$ cat src/rtl/sht21_seg_display_if.sv
// Link between the SHT21 computation stage and the display stage:
// BCD result, its valid strobe, and the temperature/humidity select.
interface sht21_seg_display_if;
    logic [15:0] displaydata;
    logic        data_valid;
    logic        com_sig;

    modport master (output displaydata, output data_valid, input  com_sig);
    modport slave  (input  displaydata, input  data_valid, output com_sig);
endinterface

$ cat src/rtl/sht21_seg_display.sv
// 4-digit common-anode 7-segment driver for the SHT21 result (value x100).
// It also owns the free-running mode timer that selects temperature or humidity.
module sht21_seg_display #(
    parameter int SCAN_DIV   = 50000,
    parameter int MODE_TICKS = 100000000,
    parameter int BLANK_LEAD = 1
) (
    input  logic                      clk,
    input  logic                      rst_n,
    sht21_seg_display_if.slave        bus,
    output logic                      mode_led,
    output logic [3:0]                sel,
    output logic [7:0]                seg
);
    localparam int SCAN_W = $clog2(SCAN_DIV);
    localparam int MODE_W = $clog2(MODE_TICKS);
    localparam logic [SCAN_W-1:0] SCAN_LAST = SCAN_W'(SCAN_DIV - 1);
    localparam logic [MODE_W-1:0] MODE_LAST = MODE_W'(MODE_TICKS - 1);

    logic [SCAN_W-1:0] scan_cnt_q, scan_cnt_d;
    logic [MODE_W-1:0] mode_cnt_q, mode_cnt_d;
    logic [1:0]        idx_q, idx_d;
    logic [15:0]       disp_q, disp_d;
    logic              valid_seen_q, valid_seen_d;
    logic              com_sig_q, com_sig_d;
    logic              mode_led_q, mode_led_d;
    logic [3:0]        sel_q, sel_d;
    logic [7:0]        seg_q, seg_d;
    logic [3:0]        nib_s;

    function automatic logic [7:0] seg_code(input logic [3:0] nib);
        case (nib)
            4'd0:    seg_code = 8'hC0;
            4'd1:    seg_code = 8'hF9;
            4'd2:    seg_code = 8'hA4;
            4'd3:    seg_code = 8'hB0;
            4'd4:    seg_code = 8'h99;
            4'd5:    seg_code = 8'h92;
            4'd6:    seg_code = 8'h82;
            4'd7:    seg_code = 8'hF8;
            4'd8:    seg_code = 8'h80;
            4'd9:    seg_code = 8'h90;
            default: seg_code = 8'hBF;
        endcase
    endfunction

    // Next-state logic for counters, capture and the registered display outputs
    always_comb begin
        if (scan_cnt_q == SCAN_LAST) begin
            scan_cnt_d = '0;
            idx_d      = idx_q + 2'd1;
        end else begin
            scan_cnt_d = scan_cnt_q + 1'b1;
            idx_d      = idx_q;
        end

        if (mode_cnt_q == MODE_LAST) begin
            mode_cnt_d = '0;
            com_sig_d  = ~com_sig_q;
        end else begin
            mode_cnt_d = mode_cnt_q + 1'b1;
            com_sig_d  = com_sig_q;
        end

        // mode_led latches the select as it was before any same-cycle toggle
        if (bus.data_valid) begin
            disp_d       = bus.displaydata;
            mode_led_d   = com_sig_q;
            valid_seen_d = 1'b1;
        end else begin
            disp_d       = disp_q;
            mode_led_d   = mode_led_q;
            valid_seen_d = valid_seen_q;
        end

        case (idx_q)
            2'd0:    nib_s = disp_q[3:0];
            2'd1:    nib_s = disp_q[7:4];
            2'd2:    nib_s = disp_q[11:8];
            2'd3:    nib_s = disp_q[15:12];
            default: nib_s = 4'hF;
        endcase

        sel_d = ~(4'b0001 << idx_q);
        if ((BLANK_LEAD != 0) && (idx_q == 2'd3) && (nib_s == 4'd0)) begin
            seg_d = 8'hFF;
        end else if ((idx_q == 2'd2) && valid_seen_q) begin
            seg_d = seg_code(nib_s) & 8'h7F;
        end else begin
            seg_d = seg_code(nib_s);
        end
    end

    // State and output registers
    always_ff @(posedge clk or negedge rst_n) begin
        if (!rst_n) begin
            scan_cnt_q   <= '0;
            mode_cnt_q   <= '0;
            idx_q        <= 2'd0;
            disp_q       <= 16'hFFFF;
            valid_seen_q <= 1'b0;
            com_sig_q    <= 1'b1;
            mode_led_q   <= 1'b1;
            sel_q        <= 4'hF;
            seg_q        <= 8'hFF;
        end else begin
            scan_cnt_q   <= scan_cnt_d;
            mode_cnt_q   <= mode_cnt_d;
            idx_q        <= idx_d;
            disp_q       <= disp_d;
            valid_seen_q <= valid_seen_d;
            com_sig_q    <= com_sig_d;
            mode_led_q   <= mode_led_d;
            sel_q        <= sel_d;
            seg_q        <= seg_d;
        end
    end

    assign bus.com_sig = com_sig_q;
    assign mode_led    = mode_led_q;
    assign sel         = sel_q;
    assign seg         = seg_q;
endmodule

$ cat src/flat_wrapper.sv
// flat-port wrapper written by rule: the top's interface ports become plain ports
module sht21_seg_display_flat 
#(
    parameter int SCAN_DIV   = 50000,
    parameter int MODE_TICKS = 100000000,
    parameter int BLANK_LEAD = 1
)
  (clk, rst_n, mode_led, sel, seg, bus_displaydata, bus_data_valid, bus_com_sig);
  sht21_seg_display_if bus_i ();
  input  logic clk;
  input  logic rst_n;
  output logic mode_led;
  output logic [3:0] sel;
  output logic [7:0] seg;
  input wire logic [$bits(bus_i.displaydata)-1:0] bus_displaydata;
  input wire logic [$bits(bus_i.data_valid)-1:0] bus_data_valid;
  output wire logic [$bits(bus_i.com_sig)-1:0] bus_com_sig;
  assign bus_i.displaydata = bus_displaydata;
  assign bus_i.data_valid = bus_data_valid;
  assign bus_com_sig = bus_i.com_sig;
  sht21_seg_display #(.SCAN_DIV(SCAN_DIV), .MODE_TICKS(MODE_TICKS), .BLANK_LEAD(BLANK_LEAD)) u_core (.clk(clk), .rst_n(rst_n), .bus(bus_i), .mode_led(mode_led), .sel(sel), .seg(seg));
endmodule
$ cat config.mk
export PLATFORM = asap7
export DESIGN_NAME = sht21_seg_display_flat
export DESIGN_NICKNAME = d
export VERILOG_FILES = /design/src/rtl/sht21_seg_display_if.sv /design/src/rtl/sht21_seg_display.sv /design/src/flat_wrapper.sv
export SDC_FILE = /design/constraint.sdc
export NUM_CORES = 1
export LEC_CHECK = 0
export BUFFER_PORTS_ARGS = -buffer_cell BUFx2_ASAP7_75t_R
export CORE_ASPECT_RATIO = 0.6
export CORE_MARGIN = 1
export CORE_UTILIZATION = 55
export CORNER = BC
export CTS_CLUSTER_SIZE = 30
export DETAILED_ROUTE_END_ITERATION = 12
export MAX_ROUTING_LAYER = M5
export PLACE_DENSITY = 0.73
export SKIP_LAST_GASP = 1
export SYNTH_ARGS = -nofsm -noshare
export SYNTH_HDL_FRONTEND = slang
export SYNTH_SLANG_ARGS = --single-unit
export TNS_END_PERCENT = 1
$ cat constraint.sdc
# times in ps, capacitances in fF
create_clock -name clk -period 420 [get_ports clk]
set_input_delay 105 -clock clk [delete_from_list [all_inputs] [get_ports clk]]
set_output_delay 105 -clock clk [all_outputs]
set_load 0.5 [all_outputs]
**Word-level counts from Yosys, hierarchy flattened**

Memory sizes are Yosys's and may differ from the RTL's.
Cells that the tools add are included.
W data, S select, Z words.

- $add $sub $neg: 3
- Equal/unequal tests: 5
- Shift-type cells: 1
- Muxes and demuxes: 5
- Bitwise gates (word level): 2
- Reduce and logical (&&, ||, !) cells: 4

Operators by type and width:

| kind | number |
|---|---|
| $add A27 B1 Y27 const B | 1 |
| $eq A27 B27 Y1 const B | 1 |
| $mux W27 | 1 |
| $add A16 B1 Y16 const B | 1 |
| $eq A16 B16 Y1 const B | 1 |
| $mux W16 | 1 |
| $mux W8 | 2 |
| $pmux W4 S4 | 1 |
| $eq A2 B2 Y1 const B | 2 |
| $logic_not A4 Y1 | 1 |
| $not A4 Y4 | 1 |
| $shl A1 B2 Y4 const A | 1 |
| $add A2 B1 Y2 const B | 1 |
| $eq A2 B1 Y1 const B | 1 |
| $logic_and A1 B1 Y1 | 2 |
| $logic_not A2 Y1 | 1 |
| $not A1 Y1 | 1 |

- Register bits: 76
- Memory bits (read-only): 224
- Word-level logic and storage cells: 31
- Memories: 2

Memories:

| memory | words | width | rd ports | clocked after memory_dff | write ports | RTL line | text |
|---|---|---|---|---|---|---|---|
| (name not given) | 16 | 7 | 1 | 0 | 0 | sht21_seg_display.sv:32 | `case (nib)` |
| (name not given) | 16 | 7 | 1 | 0 | 0 | sht21_seg_display.sv:32 |  |

**Logic depth before layout (Yosys ltp)**

Gate-level depths: netlist of run 1.

- Depth after elaboration: 5
- Depth in mapped cells: 7
- Gate-level depth less buffers: 5

**Worst setup path before layout of run 1**

OpenSTA, ideal clock, no wires.

- Path kind: flip-flop to flip-flop
- From: register u_core.mode_cnt_q[0]
- To: register u_core.mode_cnt_q[15]
- Data arrival time: 206.0 ps
- Required time: 405.2 ps
- Slack: 199.2 ps
- Stages on the path, launching flop included: 7
- Path buffers: 1
- Cell sequence: DFFASRHQNx1 > OR5x1 > OR3x2 > BUFx6f > OR4x1 > NAND2x1 > AND3x2

- Cells in the longest elaborated chain, start to end: 2
- Elaborated cells between the ends (all ways): 3
- Those cells by class: add/sub: 1; eq/ne: 1; mux: 1

RTL lines:

| what | RTL line | text |
|---|---|---|
| start, declared | sht21_seg_display.sv:21 | `logic [MODE_W-1:0] mode_cnt_q, mode_cnt_d;` |
| start signal, assigned | sht21_seg_display.sv:108 | `mode_cnt_q <= mode_cnt_d;` |
| $add A27 B1 Y27 / $eq A27 B27 Y1 (equally long branches) | sht21_seg_display.sv:61, sht21_seg_display.sv:57 |  |
| $mux W27 * | sht21_seg_display.sv:57 | `if (mode_cnt_q == MODE_LAST) begin` |
| via u_core.mode_cnt_d[15] | sht21_seg_display.sv:21 |  |

Mark *: on every way through the listed nets, which the timed path passes. The rest lies on a longest branch.
A chain may end at the register's enable or synchronous reset.

**Final worst setup path of run 1**

- From: register u_core.idx_q[1]
- To: register u_core.seg_q[1], in the netlist u_core.seg[1]

- Cells in the longest elaborated chain, start to end: 5
- Elaborated cells between the ends (all ways): 12
- Those cells by class: eq/ne: 3; mux: 3; reduce/logical: 4; memory: 2

RTL lines:

| what | RTL line | text |
|---|---|---|
| start, declared | sht21_seg_display.sv:22 | `logic [1:0] idx_q, idx_d;` |
| start signal, assigned | sht21_seg_display.sv:109 | `idx_q <= idx_d;` |
| $eq A2 B2 Y1 (tied with other cells) | sht21_seg_display.sv:76, sht21_seg_display.sv:85 |  |
| $pmux W4 S4 | sht21_seg_display.sv:76 | `case (idx_q)` |
| $mem_v2 Z16 W7 / $logic_not A4 Y1 (equally long branches) | - |  |
| $mux W8 / $logic_and A1 B1 Y1 (equally long branches) | sht21_seg_display.sv:87, sht21_seg_display.sv:85 |  |
| $mux W8 * | sht21_seg_display.sv:85 | `if ((BLANK_LEAD != 0) && (idx_q == 2'd3) && (nib_s == 4'd0)) begin` |
| via u_core.seg_d[1] | sht21_seg_display.sv:28 | `logic [7:0] seg_q, seg_d;` |
| end signal, assigned | sht21_seg_display.sv:115 | `seg_q <= seg_d;` |
| end, declared | sht21_seg_display.sv:28 |  |

Marked as above.

==> results.yml, run 1 <==
cells_and_area:
  antennaDiodeCount: 0
  fillers: 512
  drive_gt1_share_pct: 29.7
  areaGrowthSynthToFinish_pct: 15.4
  fin_util_pct: 64.6
  fin_nets: 459
critical_path:
  endpoint_kind: "flop"
  r2r-start: "u_core.idx_q[1]"
  path_class: "reg2reg"
  r2r_cells: 5
  cp-start-kind: "flop"
  r2r-end: "u_core.seg[1]"
  worstPathArrival_ps: 289
  reg2reg_setup_slack_ps: 165
  worst-path-max-fanout: 18
  cp.required_ps: 454
synthesis:
  postSynthAreaPerCell_sq_um: 0.164
  yosysWarningCount: 1
  synthCells: 330
  netlist_area_sq_um: 54.0
  synth-seq-cells: 76
  async_reset_ff_share_pct: 100
  ys_seq_area_share_pct: 53.4
  synth_cell_types: 32
  ys.flop_type: "DFFASRHQNx1"
floorplan:
  rows: 28
  dieArea_sq_um: 143
  start_util_pct: 56.0
  pin_count: 33
  coreArea_sq_um: 96.3
  die_x_um: 14.8
  die_y_um: 9.67
clock_network:
  hold_buffers: 0
  cts_resized: 0
  htreeDepth: 3
  clkTransAtPathRegs_ps: 19
  cts_tree: "done"
  cts.path.max_buffers: 2
  clk_latency_ps: 47
  postCtsSetupRepairBufs: 0
  cts_buffers: 9
  cts_root_buf: "BUFx4"
  cts_num_sinks: 76
route:
  drt-total-wl_um: 835
  dr.pass1.iters: 3
  viasPerCell: 6.56
  drc: 0
  drt_iter0_drc: 70
  ant_nets: 0
  vias: 3289
  wl_per_cell_um: 1.67
sta:
  post-route-period-util_pct: 60.8
  skew_ps: 2.86
  rsz0062_at_grt: "false"
  period_minus_slack_ps: 255
  maxSlewViolCount: 0
  fmax_ghz: 3.92
  finalHoldViolations: 0
  setup_viol: 0
  fin_tns_setup_ps: 0
  max_slew.worst_pin.slew_ps: 163
  slew-limit-headroom_pct: 49.1
run:
  drv_cap: 0
pwr:
  ir_drop_mv: 2.50
  power.density_nw_per_um2: 7070
  leakagePower_nw: 28.3
grt:
  grtUsageTotal_pct: 10.2
  grt_start_max_net_pins: 41
  grt_pass1_wl_um: 1400
  grt_pass1_vias: 3021
  grt_overflow: 0
min_path:
  min_from: "u_core.valid_seen_q"
  worstHoldPathType: "reg2reg"
  whs_path_depth: 1
  min_delay_worst_endpoint: "u_core.valid_seen_q"
place:
  gp_congestion: 0.605
  port_buffers: 32
  dp_hpwl_um: 618
status:
  status: "complete, no violations"
sequential cells by signal, summed over array words and instances (netlist names):
register,count
u_core.mode_cnt_q,27
u_core.disp_q,16
u_core.seg,8
u_core.valid_seen_q,1
u_core.mode_led,1
u_core.sel,4
u_core.bus.com_sig,1
u_core.idx_q,2
u_core.scan_cnt_q,16
cell usage in the layout, fill, tap and decap left out, drive strengths merged:
| master | Yosys | final |
|---|---|---|
| AND4 | 2 | 2 |
| OAI21 | 13 | 13 |
| AOI22 | 1 | 1 |
| OR3 | 16 | 16 |
| NAND2 | 22 | 22 |
| INV | 33 | 38 |
| XNOR2 | 7 | 7 |
| OR2 | 10 | 10 |
| OR5 | 3 | 3 |
| NAND3 | 1 | 1 |
| DFFASRHQN | 76 | 76 |
| AO221 | 2 | 2 |
| BUF | 11 | 46 |
| AND3 | 13 | 13 |
| TIEHI | 1 | 76 |
| XOR2 | 18 | 18 |
| OA21 | 8 | 8 |
| OAI22 | 1 | 1 |
| AO211 | 5 | 5 |
| NOR2 | 19 | 19 |
| OR4 | 15 | 15 |
| AO21 | 18 | 18 |
| NOR3 | 4 | 4 |
| AND5 | 1 | 1 |
| OA31 | 1 | 1 |
| AND2 | 20 | 20 |
| OA211 | 9 | 9 |
cell families after synthesis:
| group | after synthesis | synth area share (%) |
|---|---|---|
| xor+xnor | 25 | 7.43 |
| buf+inv | 44 | 4.43 |
| simple gates | 126 | 21.8 |
| other cells | 1 | 0.0811 |
| compound gates | 58 | 12.8 |
| flops | 76 | 53.4 |
through the flow:
| stage | instances | area [sq um] | power (mW) | hold WS, ps | setup WS, ps |
|---|---|---|---|---|---|
| 2_1_floorplan | 405 | 57.2 | 0.243 | 35.3 | 199 |
| 3_3_place_gp | 485 | 60.6 | 0.261 | 37.4 | 175 |
| 3_5_place_dp | 485 | 60.6 | 0.261 | 37.1 | 168 |
| 4_1_cts | 501 | 62.3 | 0.442 | 37.5 | 165 |
| 5_1_grt | 501 | 62.3 | 0.453 | 39.2 | 157 |
| 6_report | 501 | 62.3 | 0.440 | 37.5 | 165 |
routing by layer:
| metal | up-vias | wire length, um | share of wire [%] | track usage (%) |
|---|---|---|---|---|
| M7 | - | 0 | 0 | - |
| M3 | 160 | 368 | 44 | 13.4 |
| M5 | 0 | 21 | 2.5 | 2.39 |
| M1 | 1251 | - | - | - |
| M2 | 1852 | 372 | 45 | 19.9 |
| M6 | 0 | 0 | 0 | - |
| M4 | 26 | 73 | 8.7 | 3.00 |
power breakdown:
group	internal, mW	leakage, nW	total [mW]	switching, mW
logic	0.0267	18.6	0.0580	0.0313
clock network	0.0849	1.36	0.184	0.0993
registers	0.193	8.32	0.198	0.00573
total	0.304	28.3	0.440	0.136
worst max-delay path, cell delays in order, from the launching register on:
cell and delay (ps):
DFFASRHQNx1 87, INVx1 37, AO211x2 28, NAND2x1 35, XOR2x2 34, AO221x1 18
layout make-up:
| cell class | instances | area, sq um | area share (%) |
|---|---|---|---|
| sequential | 76 | 28.8 | 46.3 |
| multi-input combinational | 209 | 22.7 | 36.5 |
| tie | 76 | 3.32 | 5.34 |
| timing repair buffer | 35 | 2.60 | 4.17 |
| tap | 56 | 1.63 | 2.62 |
| inverter | 33 | 1.47 | 2.36 |
| clock buffer | 11 | 1.33 | 2.13 |
| clock inverter | 5 | 0.408 | 0.655 |
cells in the mapped netlist, types with 8 or more instances:
| cell | instances | share of area [%] |
|---|---|---|
| NOR2x1 | 19 | 3.1 |
| OA21x2 | 8 | 1.5 |
| AND2x2 | 20 | 3.2 |
| DFFASRHQNx1 | 76 | 53 |
| OAI21x1 | 13 | 2.8 |
| OR3x1 | 15 | 2.4 |
| XOR2x2 | 18 | 5.3 |
| OR4x1 | 15 | 2.8 |
| AND3x1 | 12 | 1.9 |
| OR2x2 | 10 | 1.6 |
| AO21x1 | 18 | 2.9 |
| INVx1 | 32 | 2.6 |
| NAND2x1 | 22 | 3.6 |
| OA211x2 | 9 | 1.9 |
worst max-delay path by stage:
stage / start / to / depth (start not counted)
floorplan: u_core.mode_cnt_q[0] / u_core.mode_cnt_q[15] / 6
global placement: u_core.idx_q[1] / u_core.seg[1] / 5
detailed placement: u_core.idx_q[1] / u_core.seg[1] / 5
CTS: u_core.idx_q[1] / u_core.seg[1] / 5
global route: u_core.idx_q[1] / u_core.seg[1] / 5
finish: u_core.idx_q[1] / u_core.seg[1] / 5
No activity file was read; power rests on OpenSTA's default activity.
==> inputs of run 2 (changes only) <==
- ABC_AREA: unset -> 1
- PLACE_DENSITY: 0.73 -> 0.75
- clock period: 420 -> 225 ps (I/O delays scaled with it)
==> results.yml, run 2 <==
clock_network:
  cts_tree: "done"
  cts_resized: 0
  clkTransAtPathRegs_ps: 18
  cts_num_sinks: 76
  clk_latency_ps: 47
  cts_root_buf: "BUFx4"
  cts_buffers: 9
  htreeDepth: 3
  cts.path.max_buffers: 2
critical_path:
  path_common_cell: "NAND2x2"
  path_cells: "BUFx3 -> NOR2x1 -> AOI22x1 -> NAND2x2 -> INVx1 -> AOI21x1 -> NOR2x2 -> NAND2x2"
  r2r_cells: 8
  endpoint_kind: "flop"
  slowest_stage: "DFFASRHQNx1"
  worstPathArrival_ps: 254
  worst-path-max-fanout: 6
  slowest_delay_ps: 64
  cp-start-kind: "flop"
  path_class: "reg2reg"
  cp.required_ps: 259
sta:
  finalHoldViolations: 0
  whs_ps: 6.45
  setup_viol: 0
  fin_tns_setup_ps: 0
  skew_ps: 3.24
  post-route-period-util_pct: 97.7
  max_slew.worst_pin.slew_ps: 117
  maxSlewViolCount: 0
  setup_slack_ps: 5.13
  period_minus_slack_ps: 220
  fmax_ghz: 4.55
  slew-limit-headroom_pct: 63.4
synthesis:
  postSynthAreaPerCell_sq_um: 0.144
  synth.area.top_cells: "DFFASRHQNx1 (47%), NOR2x1 (9.4%), XOR2x2 (5.2%)"
  async_reset_ff_share_pct: 100
  synthTopCellsByCount: "DFFASRHQNx1 (76), INVx1 (71), NOR2x1 (66)"
  synth_cell_types: 26
  yosysWarningCount: 1
  synthCells: 428
  ys.flop_type: "DFFASRHQNx1"
  yosysTopAreaCell: "DFFASRHQNx1"
  ys_seq_area_share_pct: 46.7
  netlist_area_sq_um: 61.6
  synth_top_area_share_pct: 46.7
  synth_most_common_cell: "DFFASRHQNx1"
  synth-seq-cells: 76
cells_and_area:
  fin_area_sq_um: 71.4
  fin_nets: 571
  top_regs: "u_core.mode_cnt_q: 27 flops, u_core.disp_q: 16 flops, u_core.scan_cnt_q: 16 flops"
  areaGrowthSynthToFinish_pct: 15.8
  top_register: "u_core.mode_cnt_q"
  largest_reg_flops: 27
  layout_common_cells: "DFFASRHQNx1 (76), TIEHIx1 (76), INVx1 (71), NOR2x1 (66), NAND2x1 (36)"
  stdcell_count: 616
  antennaDiodeCount: 0
  fin_util_pct: 64.8
  drive_gt1_share_pct: 21.4
pwr:
  ir_drop_mv: 4.06
  power_uw: 811
  leakagePower_nw: 34.4
  power.density_nw_per_um2: 11400
place:
  dp.cells: 596
  dp_slack_ps: 6.36
  dp_hpwl_um: 795
  gp_congestion: 0.666
  dpl_cell_area_sq_um: 69.2
  port_buffers: 32
route:
  ant_nets: 0
  viasPerCell: 6.38
  drt-total-wl_um: 1020
  dr.pass1.iters: 3
  drc: 0
  wl_per_cell_um: 1.65
  vias: 3927
  drt_iter0_drc: 65
floorplan:
  rows: 30
  pin_count: 33
  die_y_um: 10.2
  coreArea_sq_um: 110
  dieArea_sq_um: 160
  start_util_pct: 55.9
  die_x_um: 15.7
grt:
  grt_pass1_vias: 3488
  grtUsageTotal_pct: 10.8
  grt_pass1_wl_um: 1680
  grt_start_max_net_pins: 36
  grt_overflow: 0
run:
  drv_cap: 0
min_path:
  worstHoldPathType: "in2async"
status:
  status: "complete, no violations"
## run 2: metal layers
metal / global-route usage, % / wire length [um]
M4: 3.07 / 105
M3: 13.7 / 435
M2: 22.0 / 453
M7: - / 0
M5: 2.17 / 22
M6: - / 0
## run 2: cell type report
| class | count | area [sq um] |
|---|---|---|
| Tie cell | 76 | 3.32 |
| Clock buffer | 12 | 1.40 |
| Clock inverter | 3 | 0.248 |
| Multi-Input combinational cell | 268 | 28.6 |
| Sequential cell | 76 | 28.8 |
| Inverter | 74 | 3.34 |
| Tap cell | 60 | 1.75 |
| Fill cell | 550 | 38.8 |
| Timing Repair Buffer | 47 | 3.88 |
## run 2: path summary, 6_finish.rpt
kind                                       from                     to  slack (ps)
max in group asynchronous                 rst_n       u_core.disp_q[4]         156
min reg2reg                u_core.scan_cnt_q[0]   u_core.scan_cnt_q[0]          36
min                                       rst_n  u_core.mode_cnt_q[25]           6
min in group clk             bus_displaydata[9]       u_core.disp_q[9]          19
max                             u_core.idx_q[1]          u_core.seg[4]           5
max reg2reg                     u_core.idx_q[1]          u_core.seg[4]           5
## run 2: kinds of logic after synthesis
group	Yosys count	share of synthesized area, %
buf+inv	83	6.72
compound gates	64	11.3
simple gates	179	28.6
xor+xnor	25	6.51
other cells	1	0.0710
flops	76	46.7
## run 2: power by group
part | switching [mW] | internal [mW]
combinational | 0.0672 | 0.0391
sequential | 0.0118 | 0.358
clock | 0.177 | 0.159
total | 0.256 | 0.556
## run 2: timing repair
| item | 4_1_cts | 5_1_grt |
|---|---|---|
| setup buffers | 0 | 5 |
| endpoints found under the setup margin | 0 | 5 |
| hold buffers | 0 | 0 |
## run 2: worst max-delay path, delay by kind of cell (launching register included)
kind                   cells  cell delay, ps
AO/OA/AOI/OAI              2              31
buffers and inverters      2              42
flip-flops                 1              64
AND/OR/NAND/NOR            4              67
